## src/rtl/alu_arbiter.sv

```systemverilog
// Round-robin two-port arbiter sequencing requests onto one shared 8-bit logic ALU.
// Optional registered zero flag (rsp_zero) is enabled by defining ALU_ARB_ZERO_FLAG_EN.

module ALU (
    input  logic [7:0] a,
    input  logic [7:0] b,
    input  logic [1:0] op,
    output logic [7:0] y
);

    always_comb begin
        unique case (op)
            2'b00:   y = a & b;
            2'b01:   y = a | b;
            2'b10:   y = ~(a & b);
            default: y = ~(a | b);
        endcase
    end

endmodule

module alu_arbiter #(
    parameter int unsigned START_PRIO = 0
) (
    input  logic       clk,
    input  logic       rst,
    input  logic       req0_valid,
    output logic       req0_ready,
    input  logic [7:0] req0_a,
    input  logic [7:0] req0_b,
    input  logic [1:0] req0_op,
    input  logic       req1_valid,
    output logic       req1_ready,
    input  logic [7:0] req1_a,
    input  logic [7:0] req1_b,
    input  logic [1:0] req1_op,
    output logic       rsp0_valid,
    input  logic       rsp0_ready,
    output logic       rsp1_valid,
    input  logic       rsp1_ready,
    output logic [7:0] rsp_data,
`ifdef ALU_ARB_ZERO_FLAG_EN
    output logic       rsp_zero,
`endif
    output logic       busy
);

    typedef enum logic [1:0] {IDLE, EXEC, RESP} state_t;

    state_t     state, state_nxt;
    logic       prio;
    logic       gnt;
    logic       sel;
    logic       req_hs;
    logic       rsp_hs;
    logic [7:0] a_q, b_q, alu_y;
    logic [1:0] op_q;

    // Contention resolves to the priority pointer; a lone requester always wins.
    always_comb begin
        sel = req1_valid;
        if (req0_valid && req1_valid) begin
            sel = prio;
        end
    end

    assign req_hs = (req0_valid && req0_ready) || (req1_valid && req1_ready);
    assign rsp_hs = (rsp0_valid && rsp0_ready) || (rsp1_valid && rsp1_ready);

    always_ff @(posedge clk) begin
        if (rst) begin
            state <= IDLE;
        end else begin
            state <= state_nxt;
        end
    end

    always_comb begin
        state_nxt = state;
        unique case (state)
            IDLE:    if (req_hs) state_nxt = EXEC;
            EXEC:    state_nxt = RESP;
            RESP:    if (rsp_hs) state_nxt = IDLE;
            default: state_nxt = IDLE;
        endcase
    end

    always_comb begin
        req0_ready = (state == IDLE) && req0_valid && !sel;
        req1_ready = (state == IDLE) && req1_valid && sel;
        rsp0_valid = (state == RESP) && !gnt;
        rsp1_valid = (state == RESP) && gnt;
        busy       = (state != IDLE);
    end

    ALU u_alu (
        .a  (a_q),
        .b  (b_q),
        .op (op_q),
        .y  (alu_y)
    );

    always_ff @(posedge clk) begin
        if (rst) begin
            prio     <= 1'(START_PRIO);
            gnt      <= 1'b0;
            a_q      <= '0;
            b_q      <= '0;
            op_q     <= '0;
            rsp_data <= '0;
`ifdef ALU_ARB_ZERO_FLAG_EN
            rsp_zero <= 1'b1;
`endif
        end else begin
            if (state == IDLE && req_hs) begin
                gnt  <= sel;
                a_q  <= sel ? req1_a  : req0_a;
                b_q  <= sel ? req1_b  : req0_b;
                op_q <= sel ? req1_op : req0_op;
            end
            if (state == EXEC) begin
                rsp_data <= alu_y;
`ifdef ALU_ARB_ZERO_FLAG_EN
                rsp_zero <= (alu_y == 8'h00);
`endif
            end
            if (state == RESP && rsp_hs) begin
                prio <= ~gnt;
            end
        end
    end

endmodule

```

## config.mk

```make
export PLATFORM = ihp-sg13g2
export DESIGN_NAME = alu_arbiter
export DESIGN_NICKNAME = d
export VERILOG_FILES = /design/src/rtl/alu_arbiter.sv
export SDC_FILE = /design/constraint.sdc
export NUM_CORES = 1
export LEC_CHECK = 0
export BUFFER_PORTS_ARGS = -buffer_cell sg13g2_buf_2
export CAP_MARGIN = 20
export CORE_MARGIN = 30
export CORE_UTILIZATION = 55
export DETAILED_ROUTE_END_ITERATION = 10
export PLACE_DENSITY = 0.87
export REMOVE_ABC_BUFFERS = 1
export SLEW_MARGIN = 5
export SYNTH_ARGS = -nofsm -noshare
export SYNTH_HDL_FRONTEND = slang
export SYNTH_SLANG_ARGS = --single-unit
```

## constraint.sdc

```tcl
create_clock -name clk -period 2.4 [get_ports clk]
set_input_delay 0.24 -clock clk [delete_from_list [all_inputs] [get_ports clk]]
set_output_delay 0.24 -clock clk [all_outputs]
set_load 0.02 [all_outputs]
```

==> flow_summary.yaml, run 1 <==
logic_synthesis:
  synth.most_common_cell: "o21ai_1"
  synth.distinct_cells: 22
  avgSynthCellArea_sq_um: 16.9
  synthesis.area_sq_mm: 0.00316
  netlist_top_cells_count: "55 x o21ai_1, 30 x dfrbpq_1, 28 x a21oi_1"
  yosys.area.top_type_share: 0.465
  netlist_instances: 187
  synth.area.top_cells: "dfrbpq_1 46%, o21ai_1 16%, a21oi_1 8.0%"
  ys_ff_latch: 30
  seq_area_frac_synth: 0.465
  yosys_warnings: 1
  synth_top_area_cell: "dfrbpq_1"
  synth-main-ff-cell: "dfrbpq_1"
cts:
  clk_pin_slew_ps: 40
  cts_setup_buffers: 0
  root_buffer: "buf_4"
  cts_tree: "done"
  cts_sinks: 30
  clk_path_buf_depth: 2
  cts_inserted_buffers: 9
  cts_hold_buf: 0
  clock_latency_ps: 220
  ctsResizeCount: 0
  htreeDepth: 3
critical_path:
  cp.buffers_inverters: 3
  cp-end-kind: "flip-flop"
  critPathKind: "reg2reg"
  cpPeakStageDelay_ps: 200
  r2r_start: "state[0]$_SDFFE_PP0P_"
  timing.critical_path.fanout_max: 8
  arrival_ps: 1420
  cp-start-kind: "flip-flop"
  timing.rr.end: "b_q[4]$_SDFFE_PP0P_"
  cp_num_cells: 7
  cp.required_ps: 2490
  cpLargestDelayFamily: "buffers and inverters"
  startpoint: "state[0]$_SDFFE_PP0P_"
  cp_cell_sequence: "nor2_2 -> nor2b_2 -> buf_1 -> buf_1 -> buf_1 -> o21ai_1 -> a21oi_1"
  crit_top_cell: "buf_1"
  ff2ff_setup_slack_ps: 1070
  crit_end: "b_q[4]$_SDFFE_PP0P_"
  crit_slowest_cell: "dfrbpq_1"
  reg2regPathDepth: 7
hold_path:
  whs_path_depth: 2
  hold_class: "in2reg"
timing:
  post-route-period-util: 0.554
  post-route-min-period_ps: 1330
  fin_setup_tns_ps: 0
  finalHoldViolations: 0
  drv_fanout: 0
  fmax_ghz: 0.752
  fin_skew_ps: 3.65
  fin_ws_ps: 1070
  setup_violations: 0
  maxSlewHeadroom: 0.914
  tightest_slew_ps: 215
  rsz0062_at_grt: "no"
  slew_viol_final: 0
power_and_ir_drop:
  comb_power_share: 0.170
  clock_power_share: 0.210
  p_int_mw: 0.980
  ir_drop_mv: 1.29
  power_density_mw_per_mm2: 324
  switching_power_mw: 0.267
  seqPwrFrac: 0.620
  power.leakage_nw: 115
  switching_share: 0.214
grt:
  grt_start_max_net_pins: 9
  grt_overflow: 0
  antenna_found_initial: 0
  grt_pass1_wl_mm: 10.0
  gr-usage-all-layers: 0.0510
  grt_pass1_vias: 1557
die:
  die_h_microns: 136
  dieArea_sq_mm: 0.0184
  core_sq_mm: 0.00541
  initial_core_util: 0.584
  dieWidth_microns: 136
  std_cell_rows: 19
  ios: 55
  tap_cells: 0
placement:
  place_hpwl_mm: 5.50
  gp_congestion: 0.509
  port_buffers: 54
  dp_slack_ps: 923
final_layout:
  diodes: 0
  drive_gt1_frac: 0.232
  fillCellCount: 277
  syn_to_final_growth_pct: 21.9
  nNetsFinal: 326
drt:
  drt-wirelength-per-cell_microns: 24.1
  vias: 1596
  drt-pass1-iter-count: 4
  ant_nets: 0
  route.detailed.drc: 0
  via_per_inst: 5.62
  wl_mm: 6.84
  drt-initial-drc-count: 83
flow_run:
  cap_violations: 0
run_status:
  status: "complete, no violations"
==> placed cells by master, fill, tap and decap left out <==
cell	count
tiehi	30
nand3b_1	18
inv_1	5
and2_1	5
a21o_1	8
nand2b_2	1
dfrbpq_1	30
a21oi_1	28
nor2b_1	2
nor2_2	1
nor2_1	5
nor2b_2	1
buf_1	20
nand2_1	1
buf_4	9
buf_2	54
o21ai_1	55
xor2_1	8
a22oi_1	1
nand2b_1	2
==> final cells by class <==
type | instances | area (sq um) | share of cell area
clock buffer | 9 | 131 | 0.0339
clock inverter | 2 | 10.9 | 0.00282
inverter | 3 | 16.3 | 0.00424
multi-input combinational | 136 | 1370 | 0.356
sequential | 30 | 1470 | 0.381
tie | 30 | 218 | 0.0565
timing repair buffer | 74 | 635 | 0.165
==> kinds of logic after synthesis <==
| group | synth area share |
|---|---|
| simple gates | 0.124 |
| other cells | 0.00229 |
| xor+xnor | 0.0367 |
| flops | 0.465 |
| compound gates | 0.274 |
| buf+inv | 0.0987 |
==> worst register-to-register path, stage by stage (launching register included) <==
cell      delay (ps)
dfrbpq_1         200
nor2_2           130
nor2b_2          150
buf_1            160
buf_1            180
buf_1            180
o21ai_1          100
a21oi_1           90
==> through the flow <==
stage,power [mW],instance area [sq um],hold slack (ps),util,instances
after floorplan,0.903,3080,296,-,199
after global placement,0.981,3710,320,0.686,273
after detailed placement,0.990,3710,326,0.686,273
after CTS,1.25,3850,150,0.712,284
after global routing,1.30,3850,151,0.712,284
final,1.25,3850,157,0.712,284
==> routing by layer <==
metal   global-route usage  vias up  wire (microns)
Metal2               0.141      688            3930
Metal4                   0        0             229
Metal1                   -      850               -
Metal5                   0        -               0
Metal3              0.0713       58            2680
==> state kept, by name, summed over array words and instances (netlist names) <==
name and count:
a_q 8, b_q 8, gnt 1, op_q 2, prio 1, rsp_data 8, state 2
==> power by group through the flow <==
stage | Clock [mW] | Sequential (mW) | Combinational (mW)
finish | 0.263 | 0.773 | 0.212
global route | 0.287 | 0.777 | 0.234
CTS | 0.267 | 0.774 | 0.212
detailed placement | 0 | 0.780 | 0.209
global placement | 0 | 0.779 | 0.202
floorplan | 0 | 0.787 | 0.117
==> worst min-delay path by stage <==
stage / startpoint / end / slack (ps)
floorplan: rst / gnt$_SDFFE_PP0P_ / 300
global placement: a_q[4]$_SDFFE_PP0P_ / a_q[4]$_SDFFE_PP0P_ / 320
global route: rst / gnt$_SDFFE_PP0P_ / 150
finish: rst / gnt$_SDFFE_PP0P_ / 160
CTS: rst / gnt$_SDFFE_PP0P_ / 150
detailed placement: a_q[5]$_SDFFE_PP0P_ / a_q[5]$_SDFFE_PP0P_ / 330
No activity file was read; power rests on OpenSTA's default activity.
==> run 2: changes to the inputs <==
CORE_UTILIZATION = 48   (was 55)
PLACE_DENSITY = 0.81   (was 0.87)
clock period = 1.11 ns   (was 2.4 ns; I/O delays follow)
==> flow_summary.yaml, run 2 (synthesis results as in run 1) <==
die:
  die_h_microns: 141
  tap_cells: 0
  std_cell_rows: 21
  ios: 55
  dieWidth_microns: 141
  core_sq_mm: 0.00640
  initial_core_util: 0.494
  dieArea_sq_mm: 0.0199
drt:
  drt-wirelength-per-cell_microns: 22.7
  drt-pass1-iter-count: 5
  route.detailed.drc: 0
  drt-initial-drc-count: 42
  vias: 1583
  via_per_inst: 5.40
  wl_mm: 6.66
  ant_nets: 0
placement:
  port_buffers: 54
  place_hpwl_mm: 5.44
  gp_congestion: 0.522
  place_inst: 282
power_and_ir_drop:
  power_density_mw_per_mm2: 684
  ir_drop_mv: 6.13
  power.leakage_nw: 174
  p_total_mw: 2.70
flow_run:
  cap_violations: 0
critical_path:
  cp-start-kind: "flip-flop"
  cpPeakStageDelay_ps: 200
  cp-end-kind: "output port"
  arrival_ps: 920
  cp_cell_sequence: "nand2b_2 -> and2_2 -> buf_8 -> and2_1 -> buf_2"
  critPathKind: "reg2out"
  cpLargestDelayFamily: "simple AND/OR/NAND/NOR gates"
  reg2regPathDepth: 5
  cp_num_cells: 5
  crit_slowest_cell: "dfrbpq_2"
  cp.buffers_inverters: 2
  timing.critical_path.fanout_max: 7
  cp.required_ps: 1000
final_layout:
  largestRegisters: "a_q: 8 flops, b_q: 8 flops, rsp_data: 8 flops"
  final_common_cell: "buf_2"
  diodes: 0
  final_core_util: 0.616
  final_cell_mix: "57 x buf_2, 55 x o21ai_1, 30 x tiehi"
  drive_gt1_frac: 0.246
  fin_cells: 293
  nNetsFinal: 335
  syn_to_final_growth_pct: 24.7
grt:
  antenna_found_initial: 0
  metal2_usage: 0.122
  gr-usage-all-layers: 0.0459
  grt_start_max_net_pins: 9
  grtUsagemetal4: 0
  grt_pass1_vias: 1551
  grt_pass1_wl_mm: 9.96
  busiest_layer: "Metal2"
  use_metal3: 0.0682
  grt_overflow: 0
cts:
  clk_path_buf_depth: 2
  clock_latency_ps: 210
  cts_hold_buf: 0
  clk_pin_slew_ps: 40
  cts_tree: "done"
  root_buffer: "buf_4"
  cts_inserted_buffers: 9
  htreeDepth: 3
  cts_sinks: 30
timing:
  holdWs_ps: 43.3
  fin_setup_tns_ps: 0
  fin_skew_ps: 4.00
  drv_fanout: 0
  post-route-min-period_ps: 1030
  rsz0062_at_grt: "no"
  post-route-period-util: 0.927
  maxSlewHeadroom: 0.935
  tightest_slew_ps: 163
  setup_violations: 0
  fmax_ghz: 0.972
  slew_viol_final: 0
  finalHoldViolations: 0
run_status:
  status: "complete, no violations"
hold_path:
  hold_class: "in2reg"
  whs_path_depth: 2
==> run 2: stage by stage <==
| step | area [sq um] | worst slack, ps |
|---|---|---|
| floorplan | 3080 | 80.5 |
| global placement | 3780 | 154 |
| detailed placement | 3780 | 143 |
| CTS | 3940 | 33.6 |
| global route | 3940 | 26.8 |
| finish | 3940 | 81.1 |
==> run 2: cell type report <==
cell class,instances,area (sq um)
Fill cell,351,2460
Multi-Input combinational cell,136,1380
Clock buffer,9,131
Timing Repair Buffer,83,722
Tie cell,30,218
Inverter,3,16.3
Clock inverter,2,10.9
Sequential cell,30,1470
==> run 2: path summary, 6_finish.rpt <==
path	slack (ps)	start	to
worst max-delay path	80	prio$_SDFFE_PP0P_	req1_ready
worst min-delay path	40	rst	state[1]$_SDFFE_PP0P_
worst max register to register	130	state[0]$_SDFFE_PP0P_	a_q[6]$_SDFFE_PP0P_
worst min register to register	330	rsp_data[2]$_SDFFE_PP0P_	rsp_data[2]$_SDFFE_PP0P_
==> run 2: layer usage <==
layer,part of all wire,wire length [microns]
Metal2,0.58,3860
Metal5,0,0
Metal4,0.015,99
Metal3,0.41,2700
==> run 2: timing repair <==
item                       CTS  global route
setup buffers                0             0
setup endpoints to repair    2             1
resized for setup            3             1
==> run 2: power by group <==
| group | total [mW] | switching [mW] | internal, mW |
|---|---|---|---|
| combinational | 0.472 | 0.255 | 0.217 |
| sequential | 1.68 | 0.0575 | 1.62 |
| clock | 0.550 | 0.249 | 0.301 |
| total | 2.70 | 0.562 | 2.14 |
==> run 3: changes to the inputs <==
clock period = 0.85 ns   (was 1.11 ns; I/O delays follow)
==> flow_summary.yaml, run 3 (synthesis results as in run 1) <==
run_status:
  status: "finished, violations left"
  violations: "setup timing"
die:
  die_h_microns: 141
  dieArea_sq_mm: 0.0199
  initial_core_util: 0.494
  tap_cells: 0
  std_cell_rows: 21
  dieWidth_microns: 141
  ios: 55
  core_sq_mm: 0.00640
final_layout:
  nNetsFinal: 342
  drive_gt1_frac: 0.333
  final_core_util: 0.657
  final_common_cell: "buf_2"
  final_cell_mix: "67 x buf_2, 55 x o21ai_1, 30 x tiehi"
  fin_cells: 300
  design_area_sq_mm: 0.00420
  syn_to_final_growth_pct: 32.9
  largestRegisters: "a_q: 8 flops, b_q: 8 flops, rsp_data: 8 flops"
  diodes: 0
placement:
  gp_congestion: 0.515
  place_inst: 282
  placed_area_sq_mm: 0.00385
  place_hpwl_mm: 5.61
  port_buffers: 54
critical_path:
  cp.required_ps: 760
  crit_slowest_cell: "dfrbpq_2"
  arrival_ps: 880
  timing.critical_path.fanout_max: 4
  critPathKind: "reg2out"
  cp-start-kind: "flip-flop"
  cp_cell_sequence: "nand2b_2 -> and2_2 -> buf_8 -> nor2_1 -> buf_2"
  cpPeakStageDelay_ps: 190
  cp-end-kind: "output port"
drt:
  via_per_inst: 5.34
  ant_nets: 0
  drt-wirelength-per-cell_microns: 23.3
  vias: 1601
  drt-pass1-iter-count: 4
  route.detailed.drc: 0
  drt-initial-drc-count: 91
  wl_mm: 7.00
power_and_ir_drop:
  ir_drop_mv: 5.15
  power.leakage_nw: 166
  p_total_mw: 3.66
  power_density_mw_per_mm2: 870
grt:
  antenna_found_initial: 0
  grt_start_max_net_pins: 9
  grt_pass1_vias: 1612
  gr-usage-all-layers: 0.0487
  grt_overflow: 0
  grt_pass1_wl_mm: 10.5
cts:
  clock_latency_ps: 220
  cts_inserted_buffers: 9
  cts_tree: "done"
  clk_path_buf_depth: 2
  htreeDepth: 3
  root_buffer: "buf_4"
  cts_sinks: 30
  clk_pin_slew_ps: 40
hold_path:
  hold_class: "in2reg"
timing:
  fin_skew_ps: 4.18
  post-route-period-util: 1.14
  slew_viol_final: 0
  maxSlewHeadroom: 0.936
  holdWs_ps: 88.3
  fin_ws_ps: -120
  tightest_slew_ps: 160
  post-route-min-period_ps: 970
  fmax_ghz: 1.03
  rsz0062_at_grt: "yes"
  setup_violations: 30
  drv_fanout: 0
  finalHoldViolations: 0
flow_run:
  cap_violations: 0
run 3: cell count changes in the layout (fill, tap and decap cells not counted), moves of 2 or more:
cell      before  now
dfrbpq_2       1    4
buf_2         57   67
buf_1         25   11
dfrbpq_1      29   26
buf_8          1   10
nor2b_1        2    0
nor2b_2        1    3
run 3: where the power goes:
group | internal (mW) | switching (mW) | total (mW)
Clock | 0.393 | 0.331 | 0.724
Sequential | 2.12 | 0.0742 | 2.19
Combinational | 0.376 | 0.364 | 0.740
Total | 2.89 | 0.769 | 3.66
run 3: timing repair:
item,CTS,global route
endpoints found under the setup margin,21,33
hold endpoints to repair,2,0
hold buffers,1,0
gates resized for setup,16,14
setup buffers,4,3
pin swaps,3,17
run 3: final cells by class:
type                       instances  area (sq um)
tie                               30           218
timing repair buffer              90           954
sequential                        30          1480
clock inverter                     2          10.9
multi-input combinational        136          1400
clock buffer                       9           131
inverter                           3          16.3
fill                             324          2200
run 3: final timing paths:
kind | start | end | slack (ps) | depth (start not counted)
setup / recovery | prio$_SDFFE_PP0P_ | req0_ready | -120 | 5
hold / removal | req0_a[0] | a_q[0]$_SDFFE_PP0P_ | 90 | 3
setup reg to reg | prio$_SDFFE_PP0P_ | b_q[5]$_SDFFE_PP0P_ | -90 | 6
hold reg to reg | rsp_data[6]$_SDFFE_PP0P_ | rsp_data[6]$_SDFFE_PP0P_ | 330 | 2
run 3: worst max-delay path: cells and delay by family, from the launching register on:
| kind | cells | cell delay (ps) |
|---|---|---|
| buffers and inverters | 2 | 190 |
| DFF | 1 | 190 |
| and+or+nand+nor | 3 | 290 |
run 3: per-stage QoR:
step / worst slack [ps] / setup TNS [ps]
detailed placement: -54.7 / -318
global route: -186 / -3280
finish: -120 / -1450
CTS: -133 / -1380
floorplan: -179 / -4080
global placement: -51.4 / -223
run 3: routing by layer:
metal	wire, microns	global-route usage	vias up
Metal4	58	0	0
Metal1	-	-	882
Metal2	4230	0.133	699
Metal5	0	0	-
Metal3	2720	0.0696	20
